`config.mk`:
```
export PLATFORM = asap7
export DESIGN_NAME = alu_sequencer
export DESIGN_NICKNAME = d
export VERILOG_FILES = /design/src/rtl/alu_sequencer.sv
export SDC_FILE = /design/constraint.sdc
export NUM_CORES = 1
export LEC_CHECK = 0
export BUFFER_PORTS_ARGS = -buffer_cell BUFx2_ASAP7_75t_R
export CAP_MARGIN = 15
export CORE_AREA = 3 3 11.7 11.9
export CORNER = BC
export CTS_CLUSTER_SIZE = 28
export DETAILED_ROUTE_END_ITERATION = 12
export DIE_AREA = 0 0 14.7 14.9
export HOLD_SLACK_MARGIN = 12.0
export PLACE_DENSITY_LB_ADDON = 0.25
export RECOVER_POWER = 100
export SLEW_MARGIN = 5
export SYNTH_ARGS = -nofsm -noshare
export SYNTH_HDL_FRONTEND = slang
export SYNTH_SLANG_ARGS = --single-unit
```
`constraint.sdc`:
```
# times in ps, capacitances in fF
create_clock -name clk -period 530 [get_ports clk]
set_clock_uncertainty 15 [all_clocks]
set_input_delay 53 -clock clk [delete_from_list [all_inputs] [get_ports clk]]
set_output_delay 53 -clock clk [all_outputs]
set_load 10 [all_outputs]
```
`src/rtl/alu_sequencer.sv`:
```
// Request/response sequencer in front of a single-cycle ALU: latches operands,
// screens illegal opcodes and zero divisors, and holds the result until taken.
module alu_sequencer #(
  parameter int unsigned WIDTH   = 16,
  parameter int unsigned TIMEOUT = 4
) (
  input  logic             clk,
  input  logic             rst_n,
  input  logic             req_valid,
  output logic             req_ready,
  input  logic [2:0]       req_op,
  input  logic [WIDTH-1:0] req_a,
  input  logic [WIDTH-1:0] req_b,
  output logic [WIDTH-1:0] alu_tmp1,
  output logic [WIDTH-1:0] alu_tmp2,
  output logic [2:0]       alu_op,
  output logic             alu_enable,
  input  logic [WIDTH-1:0] alu_result,
  input  logic             alu_zero,
  input  logic             alu_carry,
  output logic             rsp_valid,
  input  logic             rsp_ready,
  output logic [WIDTH-1:0] rsp_result,
  output logic             rsp_zero,
  output logic             rsp_carry,
  output logic             rsp_err,
  output logic             sticky_carry,
  input  logic             sticky_clr,
  output logic [1:0]       fsm_state
);

  // Handshakes: a transfer happens on a rising edge where valid and ready are
  // both high; valid and its payload stay stable until that edge, and ready
  // is only ever high in the state that can take the transfer.

  typedef enum logic [1:0] {
    IDLE = 2'd0,
    EXEC = 2'd1,
    RESP = 2'd2
  } state_t;

  localparam logic [2:0] OP_DIV = 3'b011;
  localparam logic [2:0] OP_MOD = 3'b100;

  // The attached ALU answers in one cycle; an error is forced only if that
  // would exceed the allowed EXEC wait.
  localparam int unsigned ALU_LATENCY  = 1;
  localparam logic        EXEC_OVERRUN = (ALU_LATENCY > TIMEOUT);

  state_t state;

  assign fsm_state = state;

  always_ff @(posedge clk) begin
    if (!rst_n) begin
      state        <= IDLE;
      req_ready    <= 1'b1;
      alu_tmp1     <= '0;
      alu_tmp2     <= '0;
      alu_op       <= '0;
      alu_enable   <= 1'b0;
      rsp_valid    <= 1'b0;
      rsp_result   <= '0;
      rsp_zero     <= 1'b0;
      rsp_carry    <= 1'b0;
      rsp_err      <= 1'b0;
      sticky_carry <= 1'b0;
    end else begin
      case (state)
        IDLE: begin
          if (req_valid) begin
            alu_tmp1  <= req_a;
            alu_tmp2  <= req_b;
            alu_op    <= req_op;
            req_ready <= 1'b0;
            if (req_op > OP_MOD) begin
              state      <= RESP;
              rsp_valid  <= 1'b1;
              rsp_result <= '0;
              rsp_zero   <= 1'b0;
              rsp_carry  <= 1'b0;
              rsp_err    <= 1'b1;
            end else if (((req_op == OP_DIV) || (req_op == OP_MOD)) && (req_b == '0)) begin
              state      <= RESP;
              rsp_valid  <= 1'b1;
              rsp_result <= '0;
              rsp_zero   <= 1'b1;
              rsp_carry  <= 1'b0;
              rsp_err    <= 1'b1;
            end else begin
              state      <= EXEC;
              alu_enable <= 1'b1;
            end
          end
        end
        EXEC: begin
          state      <= RESP;
          alu_enable <= 1'b0;
          rsp_valid  <= 1'b1;
          rsp_result <= alu_result;
          rsp_zero   <= alu_zero;
          rsp_carry  <= alu_carry;
          rsp_err    <= EXEC_OVERRUN;
        end
        RESP: begin
          // req_ready returns only after the handshake edge, so a new request
          // can never be taken in the same cycle a response leaves.
          if (rsp_ready) begin
            state     <= IDLE;
            rsp_valid <= 1'b0;
            req_ready <= 1'b1;
          end
        end
        default: begin
          state      <= IDLE;
          req_ready  <= 1'b1;
          alu_enable <= 1'b0;
          rsp_valid  <= 1'b0;
        end
      endcase

      // A carrying handshake beats a simultaneous clear.
      if (rsp_valid && rsp_ready && rsp_carry) begin
        sticky_carry <= 1'b1;
      end else if (sticky_clr) begin
        sticky_carry <= 1'b0;
      end
    end
  end

endmodule
```
==> impl_metrics.ini, run 1 <==
[power]
p_leak_nw = 28.80
power_density_nw_per_um2 = 9093
ir_drop_uv = 1988

[drt]
wirelength_um = 1073
wl_m4_um = 227
route.layer.m2.wl_um = 347
final_antenna_net_count = 0
post_drt_wl_per_cell_um = 2.155
drt_first_iter_violations = 142
m3WireLength_um = 393
first_pass_iters = 4
drc = 0
vias = 3140
vias_per_cell = 6.305

[floorplanning]
die_y_um = 14.90
start_util_pct = 48.46
core_um2 = 74.65
die_width_um = 14.70
rows = 32
die-area_um2 = 219.0
io-pin-count = 118

[final_layout]
nets = 487
diodes = 0
final_util_pct = 65.84
area_growth_syn_to_layout_pct = 35.87
nFillCells = 412
layout-drive-gt1-share_pct = 54.61
instances_no_fill = 498

[flow_run]
cap_violations = 0

[clock_network]
postCtsResizedCells = 0
cts_tree = done
cts_htree_levels = 3
clk_path_buf_depth = 2
insertion_delay_ps = 45
numCtsBuffers = 9
cts_root_buffer = BUFx2
cts_setup_buffers = 0
clk_pin_slew_ps = 21
cts.sinks = 60

[worst_setup_path]
worstSetupEndpointType = register
critPathKind = reg -> reg
worst_ep_required_time_ps = 550
critPathLaunchType = register
regToRegSetupSlack_ps = 238
path_max_fanout = 38
crit_arrival_ps = 312

[synthesis]
synth_comb_area_leader = compound AO/OA/AOI/OAI gates
synth_fa_ha_area_share_pct = 0
ys_types = 20
ys_ff_latch = 60
synthSimpleGateAreaFrac_pct = 9.754
synthCells = 285
synth_area_per_cell_um2 = 0.1269
synth_compound_area_share_pct = 29.54
synth-xor-area-share_pct = 0
syn_area_um2 = 36.17
ys_warn_count = 1
yosysSeqAreaShare_pct = 48.37
synth_nets = 343

[placement]
port_buffers = 117
gp_congestion = 0.5264
place_hpwl_um = 806.3
dp_cells = 444

[timing]
fin_crit_sh_pct = 55.12
slew_viol_final = 0
timing.final.hold_violations = 0
slew_headroom_pct = 46.80
report.final.setup_viol = 0
fin_setup_tns_ps = 0
rsz0062_at_grt = false
worst_pin_slew_ps = 170.2
min_period_ps = 292.1
clock.fmax_ghz = 3.423

[global_routing]
grt_usage_pct = 5.765
grt_pass1_wl_um = 1569
grt.overflow.total = 0
grt_max_degree = 79
grt_pass1_vias = 2974

[hold_path]
hold_class = in -> reg

[outcome]
status = finished, final reports clean
## logic make-up (layout without fill, tap and decap cells)
kind of cell / count (synthesis) / after routing
AND/OR/NAND/NOR: 38 / 38
buffers and inverters: 85 / 234
AO/OA/AOI/OAI: 102 / 102
flip-flops: 60 / 60
## cell type report
class / instances / area, um2 / area share [%]
timing repair buffer: 156 / 11.39 / 23.17
tap: 64 / 1.866 / 3.797
inverter: 62 / 2.712 / 5.518
multi-input combinational: 140 / 14.16 / 28.80
clock buffer: 16 / 1.531 / 3.115
sequential: 60 / 17.50 / 35.60
## synth_stat cells, drive strengths merged
master | count | share of area, %
AO21 | 40 | 9.7
AOI21 | 1 | 0.32
OA211 | 38 | 12
OR4 | 3 | 0.85
OR3 | 2 | 0.56
OA21 | 3 | 0.85
INV | 62 | 7.5
AND4 | 2 | 0.60
NAND2 | 6 | 1.5
NOR2 | 1 | 0.24
DFFHQN | 60 | 48
AND2 | 21 | 5.2
BUF | 23 | 4.8
AO32 | 19 | 6.1
OR5 | 1 | 0.32
AND3 | 2 | 0.48
OAI21 | 1 | 0.32
## flip-flops by register name, indices dropped and copies added, names as in the netlist
signal        flops
alu_enable        1
alu_op            3
alu_tmp1         16
alu_tmp2         16
fsm_state         2
req_ready         1
rsp_carry         1
rsp_err           1
rsp_result       16
rsp_valid         1
rsp_zero          1
sticky_carry      1
## critical path, stage by stage (launching register included)
cell and delay [ps]:
DFFHQNx1 56, AND2x2 56, NAND2x1 102, OA211x2 38
## cell usage in the layout, fill, tap and decap left out, drive strengths merged, types with 2 or more instances in the layout
master	instances
OR3	2
INV	62
AND2	21
DFFHQN	60
OA21	3
OA211	38
AO21	40
OR4	3
AO32	19
NAND2	6
AND4	2
AND3	2
BUF	172
## report_power, final
group / leakage [nW] / total (W) / switching (W) / internal (W)
logic: 18.0 / 0.000133 / 0.0000816 / 0.0000515
clock network: 1.11 / 0.000122 / 0.0000600 / 0.0000617
registers: 9.70 / 0.000192 / 0.00000494 / 0.000187
## worst paths after layout
check	start	end	depth (start not counted)
max	fsm_state[1]	alu_tmp1[14]	3
min	alu_carry	rsp_carry	3
max reg2reg	fsm_state[1]	alu_tmp1[14]	3
min reg2reg	rsp_result[5]	rsp_result[5]	2
## per-layer routing
layer	vias up	share of wire, %	global-route usage (%)
M7	-	0	0
M6	2	0	0
M5	2	9.7	3.849
M4	60	21	6.517
M3	239	37	8.582
M2	1581	32	10.29
M1	1256	-	-
## stage by stage
stage / instance area, um2 / total power, W / hold slack (ps) / worst slack (ps)
detailed placement: 44.91 / 0.0003267 / 30.77 / 240.6
global route: 49.15 / 0.0004598 / 12.06 / 232.6
global placement: 44.91 / 0.0003259 / 30.42 / 240.7
CTS: 48.48 / 0.0004484 / 12.25 / 247.3
finish: 49.15 / 0.0004469 / 15.42 / 237.9
floorplan: 36.17 / 0.0002981 / 35.51 / 309.6
## what timing repair did
action	CTS	global route
setup endpoints to repair	0	0
endpoints found under the hold margin	28	10
hold buffers	28	10
No activity file was read; power rests on OpenSTA's default activity.
==> inputs of run 2 (changes only) <==
--- a/config.mk
+++ b/config.mk
@@ -7,11 +7,11 @@
 export LEC_CHECK = 0
 export BUFFER_PORTS_ARGS = -buffer_cell BUFx2_ASAP7_75t_R
 export CAP_MARGIN = 15
-export CORE_AREA = 3 3 11.7 11.9
+export CORE_AREA = 3 3 12.2 12.4
 export CORNER = BC
 export CTS_CLUSTER_SIZE = 28
 export DETAILED_ROUTE_END_ITERATION = 12
-export DIE_AREA = 0 0 14.7 14.9
+export DIE_AREA = 0 0 15.2 15.4
 export HOLD_SLACK_MARGIN = 12.0
 export PLACE_DENSITY_LB_ADDON = 0.25
 export RECOVER_POWER = 100
==> constraint.sdc (replaced) <==
# times in ps, capacitances in fF
create_clock -name clk -period 245 [get_ports clk]
set_clock_uncertainty 15 [all_clocks]
set_input_delay 24.5 -clock clk [delete_from_list [all_inputs] [get_ports clk]]
set_output_delay 24.5 -clock clk [all_outputs]
set_load 10 [all_outputs]
==> impl_metrics.ini, run 2 (synthesized netlist as in run 1, its figures left out) <==
[outcome]
status = finished, final reports clean

[timing]
min_period_ps = 219.8
rsz0062_at_grt = false
worst_pin_slew_ps = 85.94
clock.fmax_ghz = 4.549
fin_crit_sh_pct = 89.73
timing.final.hold_violations = 0
slew_headroom_pct = 73.14
report.final.setup_viol = 0
slew_viol_final = 0
fin_setup_tns_ps = 0

[hold_path]
worstHoldPathCells = 4
hold_class = in -> reg

[clock_network]
clk_pin_slew_ps = 22
cts_root_buffer = BUFx2
cts.sinks = 60
cts_tree = done
holdBufCountCts = 102
numCtsBuffers = 9
insertion_delay_ps = 43
cts_htree_levels = 3
clk_path_buf_depth = 2
cts_setup_buffers = 0
postCtsResizedCells = 0

[global_routing]
use_m4_pct = 5.936
grt.busiest_layer = M2
m2_usage_pct = 10.59
grt.overflow.total = 0
grt_pass1_wl_um = 1749
grt_max_degree = 38
grt_util_m3_pct = 9.716
grt_usage_pct = 5.885
grt_pass1_vias = 3384

[drt]
final_antenna_net_count = 0
vias_per_cell = 5.914
wirelength_um = 1290
vias = 3761
drt_first_iter_violations = 67
first_pass_iters = 4
drc = 0
post_drt_wl_per_cell_um = 2.028

[placement]
place_hpwl_um = 834.5
port_buffers = 117
gp_congestion = 0.5047
dp_cells = 451

[floorplanning]
rows = 33
die-area_um2 = 234.1
start_util_pct = 44.49
io-pin-count = 118
core_um2 = 81.31
die_y_um = 15.40
die_width_um = 15.20

[worst_setup_path]
critPathLaunchType = register
worst_ep_required_time_ps = 267
slowest_stage = DFFHQNx1
worstSetupEndpointType = register
crit_arrival_ps = 242
worstPathCellList = AND2x2, NAND2x1, BUFx2, OA211x2, BUFx2
critPathKind = reg -> reg
regToRegSetupSlack_ps = 25
path_max_fanout = 35
slowest_delay_ps = 57
crit_top_cell = BUFx2
reg2reg_depth = 5

[final_layout]
area_growth_syn_to_layout_pct = 63.20
nFillCells = 403
final_common_cell = BUFx2
instances_no_fill = 636
final_cell_mix = BUFx2 (299), INVx1 (62), DFFHQNx1 (60), AO21x1 (40), OA211x2 (38)
largestRegisters = alu_tmp1: 16 flops, alu_tmp2: 16 flops, rsp_result: 16 flops
layout-drive-gt1-share_pct = 65.44
diodes = 0
nets = 625

[power]
power_density_nw_per_um2 = 16690
total_power_w = 0.0009851
ir_drop_uv = 4470
p_leak_nw = 34.98

[flow_run]
cap_violations = 0
-- run 2: cell type report --
type	instances	area (um2)	area share, %
tap	66	1.925	3.260
inverter	62	2.712	4.594
sequential	60	17.50	29.64
clock inverter	1	0.07290	0.1235
multi-input combinational	140	14.16	23.98
clock buffer	13	1.123	1.902
timing repair buffer	294	21.55	36.50
-- run 2: path summary, 6_finish.rpt --
path / from / to
worst max-delay path: fsm_state[1] / alu_tmp1[12]
worst min-delay path: req_op[1] / alu_op[1]
worst max register to register: fsm_state[1] / alu_tmp1[12]
worst min register to register: rsp_result[15] / rsp_result[15]
-- run 2: power by group --
part / switching, W / internal (W) / leakage (nW)
clock network: 0.000133 / 0.0000897 / 0.788
registers: 0.00000985 / 0.000405 / 9.70
logic: 0.000194 / 0.000153 / 24.5
total: 0.000337 / 0.000648 / 35.0
-- run 2: through the flow --
step,setup WS (ps),cell area [um2],hold slack (ps),utilization [%]
after floorplan,33.70,36.17,20.58,-
after global placement,43.17,45.46,30.53,55.91
after detailed placement,41.64,45.46,30.62,55.91
after CTS,40.08,54.09,-13.27,66.52
after global routing,16.57,59.03,11.96,72.60
final,25.17,59.03,13.74,72.60
-- run 2: worst max-delay path: cells and delay by family (launching register included) --
family | cells | cell delay, ps
simple gates | 2 | 44
buf+inv | 2 | 60
flops | 1 | 57
compound gates | 1 | 32
-- run 2: layer usage --
metal | vias up | wire length [um]
M5 | 0 | 88
M4 | 64 | 237
M3 | 252 | 556
M2 | 1915 | 408
M6 | 0 | 0
M1 | 1530 | -
M7 | - | 0
==> inputs of run 3 (changes only) <==
--- a/config.mk
+++ b/config.mk
@@ -7,11 +7,11 @@
 export LEC_CHECK = 0
 export BUFFER_PORTS_ARGS = -buffer_cell BUFx2_ASAP7_75t_R
 export CAP_MARGIN = 15
-export CORE_AREA = 3 3 12.2 12.4
+export CORE_AREA = 3 3 13.6 11.2
 export CORNER = BC
 export CTS_CLUSTER_SIZE = 28
 export DETAILED_ROUTE_END_ITERATION = 12
-export DIE_AREA = 0 0 15.2 15.4
+export DIE_AREA = 0 0 16.6 14.2
 export HOLD_SLACK_MARGIN = 12.0
 export PLACE_DENSITY_LB_ADDON = 0.25
 export RECOVER_POWER = 100
==> impl_metrics.ini, run 3 (synthesized netlist as in run 1, its figures left out) <==
[outcome]
status = finished, final reports clean

[timing]
fin_crit_sh_pct = 89.68
timing.final.hold_violations = 0
clock.fmax_ghz = 4.551
slew_viol_final = 0
rsz0062_at_grt = false
worst_pin_slew_ps = 105.7
fin_setup_tns_ps = 0
report.final.setup_viol = 0
slew_headroom_pct = 66.96
min_period_ps = 219.7

[drt]
wl_m4_um = 169
drt_first_iter_violations = 85
wirelength_um = 1256
m3WireLength_um = 547
route.layer.m2.wl_um = 403
post_drt_wl_per_cell_um = 1.975
vias_per_cell = 5.890
drc = 0
final_antenna_net_count = 0
vias = 3746
first_pass_iters = 4

[clock_network]
postCtsResizedCells = 0
numCtsBuffers = 9
insertion_delay_ps = 45
clk_path_buf_depth = 2
cts_setup_buffers = 0
clk_pin_slew_ps = 24
cts_root_buffer = BUFx2
cts_htree_levels = 3
cts.sinks = 60
cts_tree = done
holdBufCountCts = 102

[global_routing]
grt_pass1_vias = 3364
grt_max_degree = 79
grt.overflow.total = 0
grt_pass1_wl_um = 1723
grt_usage_pct = 5.869

[floorplanning]
rows = 29
start_util_pct = 43.87
die_width_um = 16.60
die_y_um = 14.20
die-area_um2 = 235.7
io-pin-count = 118
core_um2 = 82.45

[hold_path]
min_from = req_a[10]
worstHoldPathCells = 5
whs_endpoint = alu_tmp1[10]
hold_class = in -> reg

[worst_setup_path]
worst-path-buf-inv = 2
worst_ep_required_time_ps = 275
slowest_delay_ps = 56
path_max_fanout = 37
slowest_stage = DFFHQNx1
r2r-end = alu_tmp1[3]
worstPathCellList = AND2x2, BUFx2, AO21x1, OA211x2, BUFx2
crit_top_cell = BUFx2
reg2reg_depth = 5
worstSetupEndpointType = register
r2r_start = fsm_state[1]
crit_cells = 5
path_delay_family = buffers and inverters
crit_arrival_ps = 250
critPathKind = reg -> reg
regToRegSetupSlack_ps = 25
critPathLaunchType = register

[placement]
place_hpwl_um = 815.2
port_buffers = 117
gp_congestion = 0.5229

[power]
power_density_nw_per_um2 = 17720
p_leak_nw = 35.99
ir_drop_uv = 7421

[final_layout]
final_common_cell = BUFx2
layout-drive-gt1-share_pct = 65.92
diodes = 0
final_cell_mix = BUFx2 (308), INVx1 (62), DFFHQNx1 (60), AO21x1 (40), OA211x2 (38)
largestRegisters = alu_tmp1: 16 flops, alu_tmp2: 16 flops, rsp_result: 16 flops
nFillCells = 417
nets = 631
final_util_pct = 72.56
area_growth_syn_to_layout_pct = 65.38

[flow_run]
cap_violations = 0
## run 3: cell type report
| class | instances | area, um2 | share of cell area, % |
|---|---|---|---|
| well taps | 58 | 1.691 | 2.827 |
| multi-input cells | 140 | 14.16 | 23.67 |
| repair buffers | 300 | 22.03 | 36.83 |
| clock buffers | 14 | 1.589 | 2.657 |
| inverters | 62 | 2.712 | 4.533 |
| clock inverters | 2 | 0.1458 | 0.2437 |
| flip-flops and latches | 60 | 17.50 | 29.25 |
## run 3: worst max-delay path by stage
stage / from / to / slack, ps
after floorplan: fsm_state[0] / rsp_result[10] / 34
after global placement: req_b[14] / rsp_result[7] / 42
after detailed placement: req_b[14] / rsp_result[6] / 40
after CTS: fsm_state[1] / alu_tmp1[4] / 37
after global routing: fsm_state[1] / alu_tmp1[3] / 20
final: fsm_state[1] / alu_tmp1[3] / 25
## run 3: tightest hold or removal path: cells and delay by family
family	cells	cell delay [ps]
AO/OA/AOI/OAI	1	20
buffers and inverters	4	47
## run 3: per-stage QoR
stage | power (W) | setup WS, ps | instance area, um2 | hold slack [ps] | std cells
2_1_floorplan | 0.0006449 | 33.70 | 36.17 | 20.58 | 285
3_3_place_gp | 0.0007084 | 42.43 | 45.20 | 30.63 | 442
3_5_place_dp | 0.0007095 | 39.53 | 45.20 | 30.87 | 442
4_1_cts | 0.001035 | 37.29 | 54.37 | -13.47 | 560
5_1_grt | 0.001088 | 20.41 | 59.82 | 15.30 | 636
6_report | 0.001060 | 25.29 | 59.82 | 18.25 | 636
## run 3: power breakdown
| part | leakage (nW) | total (W) | internal [W] | switching, W |
|---|---|---|---|---|
| combinational | 24.9 | 0.000351 | 0.000156 | 0.000195 |
| clock | 1.35 | 0.000294 | 0.000154 | 0.000140 |
| sequential | 9.70 | 0.000415 | 0.000405 | 0.0000101 |
| total | 36.0 | 0.00106 | 0.000716 | 0.000344 |
## run 3: metal layers
| metal | track usage, % | share of wire (%) | vias up |
|---|---|---|---|
| M5 | 4.203 | 11 | 4 |
| M3 | 10.31 | 44 | 237 |
| M7 | 0 | 0 | - |
| M6 | 0 | 0 | 0 |
| M4 | 4.478 | 13 | 83 |
| M1 | - | - | 1544 |
| M2 | 10.21 | 32 | 1878 |
